$ cat src/rtl/codificador_de_usuario.sv
// codificador_de_usuario
// Turns three raw push buttons (Next, Confirm, Cancel) into the 3-bit User
// code for the seven-segment decoder. Each button is synchronised,
// debounced and edge-detected. A select/confirm/cancel state machine then
// steps through the valid user codes only and latches the confirmed one.
// Optional build macro: BLINK_EN. When it is defined, the candidate blinks
// while in SELECT. By default it is undefined and the candidate is shown
// steadily.
module codificador_de_usuario #(
  parameter int DEBOUNCE_CYCLES = 4,
  parameter int TIMEOUT_CYCLES  = 1000,
  parameter int BLINK_CYCLES    = 8
) (
  input  logic       Clock,
  input  logic       Reset,
  input  logic       Next,
  input  logic       Confirm,
  input  logic       Cancel,
  output logic [2:0] User,
  output logic       Selecting,
  output logic       Confirmed,
  output logic       ConfirmPulse
);

  // Terminal counts. Both counters start from zero, so they compare
  // against N-1.
  localparam logic [7:0]  DB_LAST  = 8'(DEBOUNCE_CYCLES - 1);
  localparam logic [15:0] TMO_LAST = 16'(TIMEOUT_CYCLES - 1);

  // Button bit order used throughout: [0]=Next, [1]=Confirm, [2]=Cancel.
  localparam int B_NEXT    = 0;
  localparam int B_CONFIRM = 1;
  localparam int B_CANCEL  = 2;

  typedef enum logic [1:0] {
    ST_IDLE      = 2'd0,
    ST_SELECT    = 2'd1,
    ST_CONFIRMED = 2'd2
  } state_t;

  // Step through the valid codes only. Any unexpected value restarts the
  // sequence at 001, so 010 and 100 can never appear on User.
  function automatic logic [2:0] next_code(input logic [2:0] code);
    case (code)
      3'b001:  next_code = 3'b011;
      3'b011:  next_code = 3'b101;
      3'b101:  next_code = 3'b110;
      3'b110:  next_code = 3'b111;
      default: next_code = 3'b001;
    endcase
  endfunction

  logic [2:0] raw;
  logic [2:0] sync_p0;
  logic [2:0] sync_p1;
  logic [2:0] deb_p2;
  logic [2:0] deb_p3;
  logic [2:0] evt_p4;
  logic [7:0] db_cnt [3];

  assign raw = {Cancel, Confirm, Next};

  // Button conditioning: synchroniser, debounce, then rising-edge pulse.
  always_ff @(posedge Clock) begin
    if (Reset) begin
      sync_p0 <= '0;
      sync_p1 <= '0;
      deb_p2  <= '0;
      deb_p3  <= '0;
      evt_p4  <= '0;
      for (int i = 0; i < 3; i++) begin
        db_cnt[i] <= '0;
      end
    end else begin
      // stage p0/p1: two-flop synchroniser for the asynchronous buttons
      sync_p0 <= raw;
      sync_p1 <= sync_p0;
      // stage p2: the debounced level follows only a level held for
      // DEBOUNCE_CYCLES consecutive cycles
      for (int i = 0; i < 3; i++) begin
        if (sync_p1[i] == deb_p2[i]) begin
          db_cnt[i] <= '0;
        end else if (db_cnt[i] == DB_LAST) begin
          deb_p2[i] <= sync_p1[i];
          db_cnt[i] <= '0;
        end else begin
          db_cnt[i] <= db_cnt[i] + 8'd1;
        end
      end
      // stage p3/p4: registered rising-edge detect. Releases give no event.
      deb_p3 <= deb_p2;
      evt_p4 <= deb_p2 & ~deb_p3;
    end
  end

  // Resolve same-cycle events: Cancel beats Confirm beats Next.
  logic ev_cancel;
  logic ev_confirm;
  logic ev_next;

  assign ev_cancel  = evt_p4[B_CANCEL];
  assign ev_confirm = evt_p4[B_CONFIRM] & ~evt_p4[B_CANCEL];
  assign ev_next    = evt_p4[B_NEXT] & ~evt_p4[B_CONFIRM] & ~evt_p4[B_CANCEL];

  state_t      state;
  state_t      state_n;
  logic [2:0]  cand;
  logic [2:0]  cand_n;
  logic [2:0]  latched;
  logic [2:0]  latched_n;
  logic [15:0] tmo_cnt;
  logic [15:0] tmo_n;
  logic [2:0]  user_n;
  logic        sel_n;
  logic        conf_n;
  logic        pulse_n;
  logic        blank_n;

  // Next-state, candidate, latched-code and SELECT timeout logic.
  always_comb begin
    state_n   = state;
    cand_n    = cand;
    latched_n = latched;
    tmo_n     = tmo_cnt;
    case (state)
      ST_IDLE: begin
        if (ev_next) begin
          state_n = ST_SELECT;
          cand_n  = 3'b001;
        end
      end
      ST_SELECT: begin
        if (ev_cancel) begin
          state_n = ST_IDLE;
        end else if (ev_confirm) begin
          latched_n = cand;
          state_n   = ST_CONFIRMED;
        end else if (ev_next) begin
          cand_n = next_code(cand);
          tmo_n  = '0;
        end else if (tmo_cnt == TMO_LAST) begin
          state_n = ST_IDLE;
        end else begin
          tmo_n = tmo_cnt + 16'd1;
        end
      end
      ST_CONFIRMED: begin
        if (ev_cancel) begin
          state_n = ST_IDLE;
        end
      end
      default: begin
        state_n = ST_IDLE;
      end
    endcase
    // The timeout only runs inside SELECT and starts from zero on entry.
    if (state_n != ST_SELECT) begin
      tmo_n = '0;
    end
  end

`ifdef BLINK_EN
  localparam int BLINK_W = (BLINK_CYCLES > 1) ? $clog2(BLINK_CYCLES) : 1;
  localparam logic [BLINK_W-1:0] BLINK_LAST = BLINK_W'(BLINK_CYCLES - 1);

  logic [BLINK_W-1:0] blink_cnt;
  logic [BLINK_W-1:0] blink_cnt_n;
  logic               blink_phase;
  logic               blink_phase_n;

  // Blink phase. It restarts on SELECT entry and on every Next, so a new
  // candidate is visible at once.
  always_comb begin
    blink_cnt_n   = '0;
    blink_phase_n = 1'b0;
    if (state == ST_SELECT && state_n == ST_SELECT && !ev_next) begin
      if (blink_cnt == BLINK_LAST) begin
        blink_cnt_n   = '0;
        blink_phase_n = ~blink_phase;
      end else begin
        blink_cnt_n   = blink_cnt + 1'b1;
        blink_phase_n = blink_phase;
      end
    end
  end

  // Blink counter and phase registers.
  always_ff @(posedge Clock) begin
    if (Reset) begin
      blink_cnt   <= '0;
      blink_phase <= 1'b0;
    end else begin
      blink_cnt   <= blink_cnt_n;
      blink_phase <= blink_phase_n;
    end
  end

  assign blank_n = blink_phase_n;
`else
  logic unused_blink;
  assign unused_blink = |BLINK_CYCLES;
  assign blank_n      = 1'b0;
`endif

  // Output values for the next cycle, derived from the next state.
  always_comb begin
    user_n  = 3'b000;
    sel_n   = 1'b0;
    conf_n  = 1'b0;
    pulse_n = 1'b0;
    case (state_n)
      ST_SELECT: begin
        sel_n  = 1'b1;
        user_n = blank_n ? 3'b000 : cand_n;
      end
      ST_CONFIRMED: begin
        conf_n  = 1'b1;
        user_n  = latched_n;
        pulse_n = (state != ST_CONFIRMED);
      end
      default: begin
        user_n = 3'b000;
      end
    endcase
  end

  // State, datapath and registered outputs. Reset overrides any event.
  always_ff @(posedge Clock) begin
    if (Reset) begin
      state        <= ST_IDLE;
      cand         <= 3'b001;
      latched      <= 3'b000;
      tmo_cnt      <= '0;
      User         <= 3'b000;
      Selecting    <= 1'b0;
      Confirmed    <= 1'b0;
      ConfirmPulse <= 1'b0;
    end else begin
      state        <= state_n;
      cand         <= cand_n;
      latched      <= latched_n;
      tmo_cnt      <= tmo_n;
      User         <= user_n;
      Selecting    <= sel_n;
      Confirmed    <= conf_n;
      ConfirmPulse <= pulse_n;
    end
  end

endmodule

$ cat config.mk
export PLATFORM = asap7
export DESIGN_NAME = codificador_de_usuario
export DESIGN_NICKNAME = d
export VERILOG_FILES = /design/src/rtl/codificador_de_usuario.sv
export SDC_FILE = /design/constraint.sdc
export NUM_CORES = 1
export LEC_CHECK = 0
export ABC_AREA = 0
export ABC_CLOCK_PERIOD_IN_PS = 640
export BUFFER_PORTS_ARGS = -buffer_cell BUFx2_ASAP7_75t_R
export CAP_MARGIN = 15
export CORE_MARGIN = 1.2
export CORE_UTILIZATION = 50
export CORNER = WC
export CTS_BUF_LIST = BUFx4_ASAP7_75t_R BUFx8_ASAP7_75t_R
export DETAILED_ROUTE_END_ITERATION = 10
export PLACE_DENSITY = 0.69
export SLEW_MARGIN = 40
export SYNTH_ARGS = -nofsm -noshare
export SYNTH_HDL_FRONTEND = slang
export SYNTH_SLANG_ARGS = --single-unit
$ cat constraint.sdc
# times in ps, capacitances in fF
create_clock -name Clock -period 640 [get_ports Clock]
set_input_delay 96 -clock Clock [delete_from_list [all_inputs] [get_ports Clock]]
set_output_delay 96 -clock Clock [all_outputs]
set_load 2 [all_outputs]
# == Word level (Yosys, flattened, before mapping) ==
# Memories as Yosys holds them, arrays and structs flattened.
# Cells that the tools add are included.
# classes
n_addsub,4
eq_ne,18
n_mux,65
n_bitwise,21
n_reduce_logical,7
# ops
operator,n
8-bit two-way mux,9
1-bit two-way mux,37
16-bit two-way mux,2
"8-bit by 1-bit adder with 8-bit output, second input constant",3
"8-bit by 2-bit == test with 1-bit output, second input constant",3
3-bit two-way mux,7
"16-bit by 1-bit adder with 16-bit output, second input constant",1
"16-bit by 10-bit == test with 1-bit output, second input constant",1
2-bit two-way mux,6
3-bit case mux with 2 select lines,2
3-bit case mux with 4 select lines,1
1-bit OR,9
1-bit NOT,7
"3-bit == test, second input constant",2
2-bit case mux with 3 select lines,1
2-bit AND reduction,3
"2-bit by 1-bit == test with 1-bit output, second input constant",2
"2-bit == test, second input constant",2
"2-bit inequality test, second input constant",2
4-bit AND reduction,1
2-bit OR reduction,2
1-bit AND,3
3-bit AND,1
1-bit == test,3
other kinds (5),5
# word_totals
ff_bits,45
ramBits,24
inputBits,5
output_inout_bits,6
elab_cells,131
n_memories,1
# memory_table
memory,depth,width,rd,rd_clocked_by_memory_dff,wr,line_no,source
db_cnt,3,8,3,0,3,59,logic [7:0] db_cnt [3];

# == Logic depth before layout (Yosys ltp) ==
# Gate-level depths: netlist of run 1.
# logic_depth
depth_word,10
mapped_depth,6
depth_no_buf,5

# == Worst setup path after synthesis of run 1 ==
# No wires, ideal clock.
# synth_path
path_kind,reg2reg
from,register tmo_cnt[3]
to,register tmo_cnt[15]
setup_time_ps,26.9
t_arrival_ps,467.0
t_required_ps,613.1
slack_ps,146.1
path_stages_with_launch,7
path_buffers,1
synth_period_minus_slack_ps,493.9
cell_sequence,DFFHQNx1 OR5x2 OR5x1 OR5x1 NAND2x1 OA211x2 BUFx6f
# synth_via
elab_chain_cells,8
word_cells_on_any_way,13
classes_between,add/sub: 1; eq/ne: 3; mux: 7; reduce/logical: 2
# synth_rtl
element,line_no,source
"start, declared",111,logic [15:0] tmo_cnt;
"start signal, assigned",242,tmo_cnt <= tmo_n;
16-bit by 10-bit == test with 1-bit output,141,end else if (tmo_cnt == TMO_LAST) begin
2-bit two-way mux,141,
2-bit two-way mux,138,end else if (ev_next) begin
2-bit two-way mux,135,end else if (ev_confirm) begin
2-bit two-way mux,133,if (ev_cancel) begin
2-bit case mux with 3 select lines,125,case (state)
2-bit by 1-bit inequality test with 1-bit output,157,if (state_n != ST_SELECT) begin
2-bit OR reduction (no line),-,
# Several ways; a longest one is shown, not always the timed one. The select of a mux whose other input is x is not followed.
# A chain may end at the register's enable or synchronous reset.

# == Final worst setup path of run 1 ==
# Ends and elaborated chain as after synthesis.

==> results of run 1 <==
[final timing paths]
| path | to | slack [ps] | depth (start not counted) | from |
|---|---|---|---|---|
| setup / recovery | tmo_cnt[15]$_SDFFE_PP0P_ | 154 | 5 | tmo_cnt[3]$_SDFFE_PP0P_ |
| hold / removal | sync_p0[0]$_SDFF_PP0_ | 32 | 2 | Next |
| setup reg to reg | tmo_cnt[15]$_SDFFE_PP0P_ | 154 | 5 | tmo_cnt[3]$_SDFFE_PP0P_ |
| hold reg to reg | sync_p1[2]$_SDFF_PP0_ | 72 | 1 | sync_p0[2]$_SDFF_PP0_ |
[layer usage]
layer,part of all wire (%),vias to the layer above
M1,-,1054
M2,42,1360
M3,47,104
M4,7.2,20
M5,3.0,0
M6,0,0
M7,0,-
[worst register-to-register path, stage delays in order, from the launching register on]
cell and delay, ps:
DFFHQNx1 110, OR5x2 109, OR5x1 103, OR5x1 88, NAND2x1 20, OA211x2 41
[cells in the final DEF (no fill, tap or decap), drive strengths merged]
cell and count:
AOI211 1, XNOR2 6, AO22 2, AOI21 7
AND2 19, INV 25, OR2 15, NOR3 4
NAND2 25, OR5 8, NOR2 15, BUF 23
AND3 23, AND5 4, AO32 1, OAI21 7
AOI22 1, OR3 22, XOR2 9, AND4 9
AO21 7, OR4 8, NAND3 1, OA211 6
DFFHQN 67
[sequential cells by signal (all words and copies together), names as in the netlist]
register,flops
sync_p1,3
Selecting,1
db_cnt,24
cand,3
latched,3
User,3
Confirmed,1
tmo_cnt,16
sync_p0,3
deb_p3,3
evt_p4,3
ConfirmPulse,1
deb_p2,3
[metrics by stage]
step           hold slack, ps  worst slack [ps]
2_1_floorplan            71.7               146
3_3_place_gp             72.1               150
3_5_place_dp             72.3               156
4_1_cts                  30.2               157
5_1_grt                  26.1               142
6_report                 31.6               154
[layout make-up]
| type | count | area share [%] |
|---|---|---|
| multi-input cells | 200 | 45.3 |
| clock inverters | 7 | 1.16 |
| well taps | 66 | 4.26 |
| repair buffers | 14 | 2.26 |
| inverters | 18 | 1.77 |
| clock buffers | 9 | 2.03 |
| flip-flops and latches | 67 | 43.2 |
[kinds of logic after synthesis]
logic type,Yosys count,share of synthesized area [%]
buffers and inverters,30,4.22
AOI/OAI and AO/OA,32,8.73
and+or+nand+nor,153,34.5
xor gates and xnor gates,15,5.76
DFF,67,46.8
[power by group through the flow]
stage / Sequential [uW] / Clock (uW) / Combinational [uW]
after global placement: 102 / 0 / 3.10
after detailed placement: 102 / 0 / 3.10
after floorplan: 102 / 0 / 2.68
final: 98.3 / 59.2 / 3.08
after CTS: 98.3 / 60.3 / 3.10
after global routing: 98.2 / 63.5 / 3.23
==> flow_summary.ini, run 1 <==
[outcome]
status = finished, final reports clean

[clock_tree]
cts_resized = 0
cts_setup_buffers = 0
cts_tree = built
cts_hold_buffers = 0
root_buffer = BUFx4
cts_buffers = 9
cts.sinks = 67
path_clk_slew_ps = 35
htreeDepth = 3
clockBufferDepth = 2
worstSkewPairLatency_ps = 90

[synth]
synthCells = 297
synthDistinctLibCells = 31
synth.most_common_cell = DFFHQNx1
yosysTopAreaCell = DFFHQNx1
postSynth.asyncResetShare_pct = 0
netlist.area_leader.share_pct = 46.8
synth_ff_type = DFFHQNx1
syn_area_per_cell_um2 = 0.141
yosys_warnings = 1
synth.net_count = 302
synthTopCellsByArea = DFFHQNx1 47%, NAND2x1 5.2%, AND3x1 4.8%, OR3x1 4.6%, AND2x2 4.0%
syn_area_um2 = 41.8
netlist_top_cells_count = 67 x DFFHQNx1, 25 x NAND2x1, 23 x AND3x1
seq_area_frac_synth_pct = 46.8
ys_ff_latch = 67

[timing]
finalHoldViolations = 0
slew_headroom_pct = 61.2
finalMaxSlewViolations = 0
finalCritPeriodShare_pct = 75.9
worst_slew_pin_slew_ps = 124
finalSetupViolCount = 0
post-route-min-period_ps = 486
grt_setup_unrepaired = no
fin_setup_tns_ps = 0
skew_ps = 5.61
max_freq_ghz = 2.06

[final_layout]
fillers = 394
register_area_um2 = 19.5
multi_input_area_um2 = 20.5
antenna_cells = 0
layout-drive-gt1-share_pct = 28.3
post-route-util_pct = 55.9
layout.cells.non_filler = 381
syn2layout_area_growth_pct = 8.20
nets = 315
fin_area_um2 = 45.2

[drt]
drc = 0
routed-wl-m3_um = 263
post_drt_via_cell_ratio = 6.66
via_count = 2538
drt_first_pass_iters = 4
wl_m2_um = 237
wl_per_cell_um = 1.46
dr_wl_m4_um = 40
drt.antenna.violating_nets = 0
wirelength_um = 558
drt_iter0_drc = 74

[power_and_ir_drop]
p_int_uw = 122
finalPower_uw = 161
clkPwrFrac_pct = 36.9
switching_power_uw = 37.8
ir_worst_vdd_uv = 1060
sw_frac_of_total_pct = 23.6
power_frac_seq_pct = 61.2
powerDensity_nw_per_um2 = 3550
power_leakage_uw = 0.565
power_frac_comb_pct = 1.9

[global_route]
m2_usage_pct = 11.8
globalRoutem3Util_pct = 10.2
m4_usage_pct = 1.64
grt_busiest_layer = M2
grt_max_degree = 15
grt_pass1_wl_um = 957
track_usage_pct = 5.34
grt_overflow_total = 0
first_global_vias = 2309

[floorplanning]
die_w_um = 11.5
coreArea_um2 = 80.8
initial_core_util_pct = 51.7
ios = 11
die_area_um2 = 133
core.rowCount = 33
fp.dieH_um = 11.5

[placement]
globalplace.congestion = 0.528
post-dp-hpwl_um = 399
place_inst = 365
placed_area_um2 = 43.8
io_buffers = 10

[critical_path]
max_stage_delay_ps = 110
arrival_ps = 560
end_kind = flop
path_buf_inv = 0
critical_path.slowest_cell = DFFHQNx1
crit_type = reg2reg
critPathMaxFanout = 6
cp_cell_sequence = OR5x2, OR5x1, OR5x1, NAND2x1, OA211x2
start_kind = flop
path_delay_family = simple AND/OR/NAND/NOR gates
crit_top_cell = OR5x1
crit_required_ps = 714

[run]
maxCapViolCount = 0

[hold_path]
hp-class = in2reg
Note: power is estimated with default switching activity, not from simulation.
==> run 2, diff against run 1 <==
--- a/config.mk
+++ b/config.mk
@@ -6,7 +6,7 @@
 export NUM_CORES = 1
 export LEC_CHECK = 0
 export ABC_AREA = 0
-export ABC_CLOCK_PERIOD_IN_PS = 640
+export ABC_CLOCK_PERIOD_IN_PS = 465
 export BUFFER_PORTS_ARGS = -buffer_cell BUFx2_ASAP7_75t_R
 export CAP_MARGIN = 15
 export CORE_MARGIN = 1.2
==> constraint.sdc (replaced) <==
# times in ps, capacitances in fF
create_clock -name Clock -period 465 [get_ports Clock]
set_input_delay 69.75 -clock Clock [delete_from_list [all_inputs] [get_ports Clock]]
set_output_delay 69.75 -clock Clock [all_outputs]
set_load 2 [all_outputs]
==> run 2 against run 1 <==
  * Sequential share of layout area is 0.99 points lower
  * Register-to-register slack worse by 140 ps
  * Sequential cell count stayed put
  * Sequential power is 37% higher
  * Via count is 0.79% lower
  * Critical endpoint unchanged
  * Cell area is 2.4% higher
  * Worst hold slack worse by 25 ps
  * Combinational power is 53% higher
  * Final cell count is 3.7% higher
  * Wire length is 5.2% higher
  * Highest routed layer unchanged
  * Die area stayed put
  * Clock power is 37% higher
==> flow_summary.ini, run 2 (synthesized netlist as in run 1, its figures left out) <==
[timing]
worst_slew_pin_slew_ps = 105
finalHoldViolations = 0
grt_setup_unrepaired = no
finalMaxSlewViolations = 0
slew_headroom_pct = 67.1
post-route-min-period_ps = 454
fin_setup_tns_ps = 0
skew_ps = 6.03
max_freq_ghz = 2.20
finalCritPeriodShare_pct = 97.6
finalSetupViolCount = 0

[outcome]
status = finished, final reports clean

[critical_path]
crit_type = reg2reg
end_kind = flop
arrival_ps = 522
critPathMaxFanout = 6
start_kind = flop
crit_required_ps = 534

[drt]
wirelength_um = 587
wl_per_cell_um = 1.49
drt.antenna.violating_nets = 0
post_drt_via_cell_ratio = 6.37
drt_iter0_drc = 63
drt_first_pass_iters = 3
via_count = 2518
drc = 0

[placement]
globalplace.congestion = 0.558
place_inst = 379
io_buffers = 10
post-dp-hpwl_um = 425

[global_route]
grt_pass1_wl_um = 1020
first_global_vias = 2392
grt_max_degree = 24
grt_overflow_total = 0
track_usage_pct = 5.69

[clock_tree]
worstSkewPairLatency_ps = 90
cts_buffers = 9
clockBufferDepth = 2
htreeDepth = 3
cts_resized = 0
cts_tree = built
root_buffer = BUFx4
cts_setup_buffers = 0
path_clk_slew_ps = 36
cts_hold_buffers = 0
cts.sinks = 67

[final_layout]
nets = 329
top_register = db_cnt
layout-drive-gt1-share_pct = 31.3
antenna_cells = 0
layout.cells.non_filler = 395
syn2layout_area_growth_pct = 10.7
layout_commonest_cell = DFFHQNx1
largest_reg_flops = 24
top_regs = db_cnt (24), tmo_cnt (16)
final_cell_mix = 67 x DFFHQNx1, 27 x BUFx2, 25 x NAND2x1
fillers = 413

[run]
maxCapViolCount = 0

[floorplanning]
ios = 11
fp.dieH_um = 11.5
die_area_um2 = 133
coreArea_um2 = 80.8
initial_core_util_pct = 51.7
die_w_um = 11.5
core.rowCount = 33

[power_and_ir_drop]
power_leakage_uw = 0.586
ir_worst_vdd_uv = 1200
powerDensity_nw_per_um2 = 4780

[hold_path]
hp-class = in2reg
==> run 2: metrics by stage <==
step / hold slack [ps] / util [%] / power (uW) / setup WS [ps] / instance area (um^2)
after global routing: 1.24 / 57.2 / 227 / 2.54 / 46.3
after detailed placement: 72.0 / 55.4 / 145 / 13.6 / 44.8
after floorplan: 71.7 / - / 144 / -17.0 / 41.8
after CTS: 4.87 / 57.2 / 222 / 11.5 / 46.3
after global placement: 72.0 / 55.4 / 145 / 17.3 / 44.8
final: 6.86 / 57.2 / 221 / 11.3 / 46.3
==> run 2: path summary, 6_finish.rpt <==
| path | start | end | slack (ps) | depth (start not counted) |
|---|---|---|---|---|
| min reg2reg | sync_p0[1]$_SDFF_PP0_ | sync_p1[1]$_SDFF_PP0_ | 69 | 1 |
| min | Cancel | sync_p0[2]$_SDFF_PP0_ | 7 | 2 |
| max reg2reg | tmo_cnt[2]$_SDFFE_PP0P_ | tmo_cnt[15]$_SDFFE_PP0P_ | 11 | 5 |
| max | tmo_cnt[2]$_SDFFE_PP0P_ | tmo_cnt[15]$_SDFFE_PP0P_ | 11 | 5 |
==> run 2: final cells by class <==
class	instances	area, um^2	share of cell area, %
Inverter	18	0.802	1.73
Sequential cell	67	19.5	42.2
Tap cell	66	1.92	4.16
Clock inverter	7	0.525	1.13
Timing Repair Buffer	28	2.08	4.51
Multi-Input combinational cell	200	20.5	44.2
Clock buffer	9	0.919	1.99
==> run 2: critical path: stages (launching register included) <==
cell,delay (ps)
DFFHQNx1,101
OR5x2,90
OR5x1,92
OR5x1,87
NAND2x1,20
OA211x2,41
==> run 2: where the power goes <==
part / internal, uW / switching, uW / total [uW]
clock: 32.1 / 49.3 / 81.4
sequential: 134 / 0.410 / 135
combinational: 1.83 / 2.47 / 4.70
==> run 2: metal layers <==
layer	vias up	global-route usage, %	wire, um
M6	0	0	0
M5	0	2.00	12
M4	18	1.79	26
M1	1082	-	-
M2	1362	13.6	264
M3	56	10.5	284
M7	-	0	0
==> run 3, diff against run 2 <==
--- a/config.mk
+++ b/config.mk
@@ -9,12 +9,14 @@
 export ABC_CLOCK_PERIOD_IN_PS = 465
 export BUFFER_PORTS_ARGS = -buffer_cell BUFx2_ASAP7_75t_R
 export CAP_MARGIN = 15
-export CORE_MARGIN = 1.2
+export CELL_PAD_IN_SITES_DETAIL_PLACEMENT = 0
+export CELL_PAD_IN_SITES_GLOBAL_PLACEMENT = 1
+export CORE_MARGIN = 0.5
 export CORE_UTILIZATION = 50
 export CORNER = WC
 export CTS_BUF_LIST = BUFx4_ASAP7_75t_R BUFx8_ASAP7_75t_R
 export DETAILED_ROUTE_END_ITERATION = 10
-export PLACE_DENSITY = 0.69
+export PLACE_DENSITY = 0.81
 export SLEW_MARGIN = 40
 export SYNTH_ARGS = -nofsm -noshare
 export SYNTH_HDL_FRONTEND = slang
==> run 3 against run 2 <==
  * Clock power rose by 8.2%
  * Cell area grew 0.54%
  * Via count is 1.0% lower
  * Utilization increased by 0.31 points
  * First-iteration DRC count fell by 19%
  * Sequential power about the same
  * Non-clock buffer count up 2
  * Wire length fell by 1.0%
  * Critical endpoint is now tmo_cnt[13]$_SDFFE_PP0P_
  * Largest cell class unchanged
  * Largest power group unchanged
==> flow_summary.ini, run 3 (synthesized netlist as in run 1, its figures left out) <==
[outcome]
status = finished, final reports clean

[critical_path]
path_delay_family = simple AND/OR/NAND/NOR gates
r2r_cells = 6
start_kind = flop
arrival_ps = 515
critPathMaxFanout = 6
cp_cell_sequence = OR5x2, OR5x1, BUFx2, OR3x1, NAND2x1, AND3x1
crit_type = reg2reg
path_buf_inv = 1
r2r-end = tmo_cnt[13]$_SDFFE_PP0P_
reg2reg_from = tmo_cnt[3]$_SDFFE_PP0P_
crit_required_ps = 534
end_kind = flop
r2r_setup_slack_ps = 19
max_stage_delay_ps = 110
critical_path.slowest_cell = DFFHQNx1

[clock_tree]
cts_buffers = 9
cts_tree = built
htreeDepth = 3
clockBufferDepth = 2
root_buffer = BUFx4
cts_setup_buffers = 0
cts.sinks = 67
worstSkewPairLatency_ps = 89
path_clk_slew_ps = 33
cts_hold_buffers = 0
cts_resized = 0

[drt]
drt.antenna.violating_nets = 0
wl_per_cell_um = 1.47
drc = 0
drt_first_pass_iters = 2
post_drt_via_cell_ratio = 6.29
drt_iter0_drc = 51
via_count = 2492
wirelength_um = 581

[final_layout]
layout-drive-gt1-share_pct = 31.5
fillers = 420
layout_commonest_cell = DFFHQNx1
post-route-util_pct = 57.5
syn2layout_area_growth_pct = 11.3
top_register = db_cnt
layout.cells.non_filler = 396
top_regs = db_cnt (24), tmo_cnt (16)
antenna_cells = 0
nets = 331
largest_reg_flops = 24
final_cell_mix = 67 x DFFHQNx1, 29 x BUFx2, 25 x NAND2x1

[timing]
grt_setup_unrepaired = no
slew_headroom_pct = 57.2
skew_ps = 5.72
finalMaxSlewViolations = 0
max_freq_ghz = 2.24
worst_slew_pin_slew_ps = 137
finalSetupViolCount = 0
finalCritPeriodShare_pct = 95.9
post-route-min-period_ps = 446
finalHoldViolations = 0

[floorplanning]
coreArea_um2 = 80.8
die_w_um = 10.1
core.rowCount = 33
ios = 11
initial_core_util_pct = 51.7
fp.dieH_um = 10.1
die_area_um2 = 103

[hold_path]
hp-class = in2reg
hold_path_depth = 2
holdPathEnd = sync_p0[2]$_SDFF_PP0_
min_from = Cancel

[power_and_ir_drop]
powerDensity_nw_per_um2 = 4900
power_leakage_uw = 0.593
ir_worst_vdd_uv = 1420

[global_route]
grt_overflow_total = 0
grt_pass1_wl_um = 990
track_usage_pct = 7.63
first_global_vias = 2352
grt_max_degree = 24

[placement]
globalplace.congestion = 0.533
place_inst = 380
io_buffers = 10
post-dp-hpwl_um = 404

[run]
maxCapViolCount = 0
## run 3: where the power goes
part / total, uW / internal (uW) / switching (uW)
Sequential: 135 / 134 / 0.419
Combinational: 4.76 / 1.85 / 2.51
Clock: 88.1 / 41.4 / 46.6
## run 3: routing by layer
metal,wire (um),GRT usage [%]
M7,0,0
M6,0,0
M5,15,2.99
M4,33,2.31
M3,273,14.3
M2,259,17.8
## run 3: final cells by class
type | count | area, um^2 | share of cell area [%]
flip-flops and latches | 67 | 19.5 | 42.0
well taps | 66 | 1.92 | 4.14
repair buffers | 30 | 2.20 | 4.73
multi-input cells | 200 | 20.5 | 44.0
clock inverters | 4 | 0.306 | 0.658
inverters | 18 | 0.802 | 1.72
clock buffers | 11 | 1.27 | 2.73
## run 3: stage by stage
| stage | hold slack [ps] | worst slack, ps | TNS (ps) | cell area [um^2] | power, uW |
|---|---|---|---|---|---|
| finish | 7.03 | 19.3 | 0 | 46.5 | 228 |
| global route | 0.900 | 7.96 | 0 | 46.5 | 233 |
| CTS | 4.31 | 22.2 | 0 | 46.4 | 229 |
| detailed placement | 72.1 | 24.9 | 0 | 44.9 | 145 |
| global placement | 71.8 | 28.6 | 0 | 44.9 | 145 |
| floorplan | 71.7 | -17.0 | -17.0 | 41.8 | 144 |
## run 3: how the worst max path moves through the flow
stage | from | end | slack, ps | cells after the start
3_3_place_gp | tmo_cnt[3]$_SDFFE_PP0P_ | tmo_cnt[13]$_SDFFE_PP0P_ | 29 | 6
4_1_cts | tmo_cnt[3]$_SDFFE_PP0P_ | tmo_cnt[13]$_SDFFE_PP0P_ | 22 | 6
6_report | tmo_cnt[3]$_SDFFE_PP0P_ | tmo_cnt[13]$_SDFFE_PP0P_ | 19 | 6
5_1_grt | tmo_cnt[3]$_SDFFE_PP0P_ | tmo_cnt[13]$_SDFFE_PP0P_ | 8 | 6
3_5_place_dp | tmo_cnt[3]$_SDFFE_PP0P_ | tmo_cnt[13]$_SDFFE_PP0P_ | 25 | 6
2_1_floorplan | tmo_cnt[3]$_SDFFE_PP0P_ | tmo_cnt[15]$_SDFFE_PP0P_ | -17 | 6
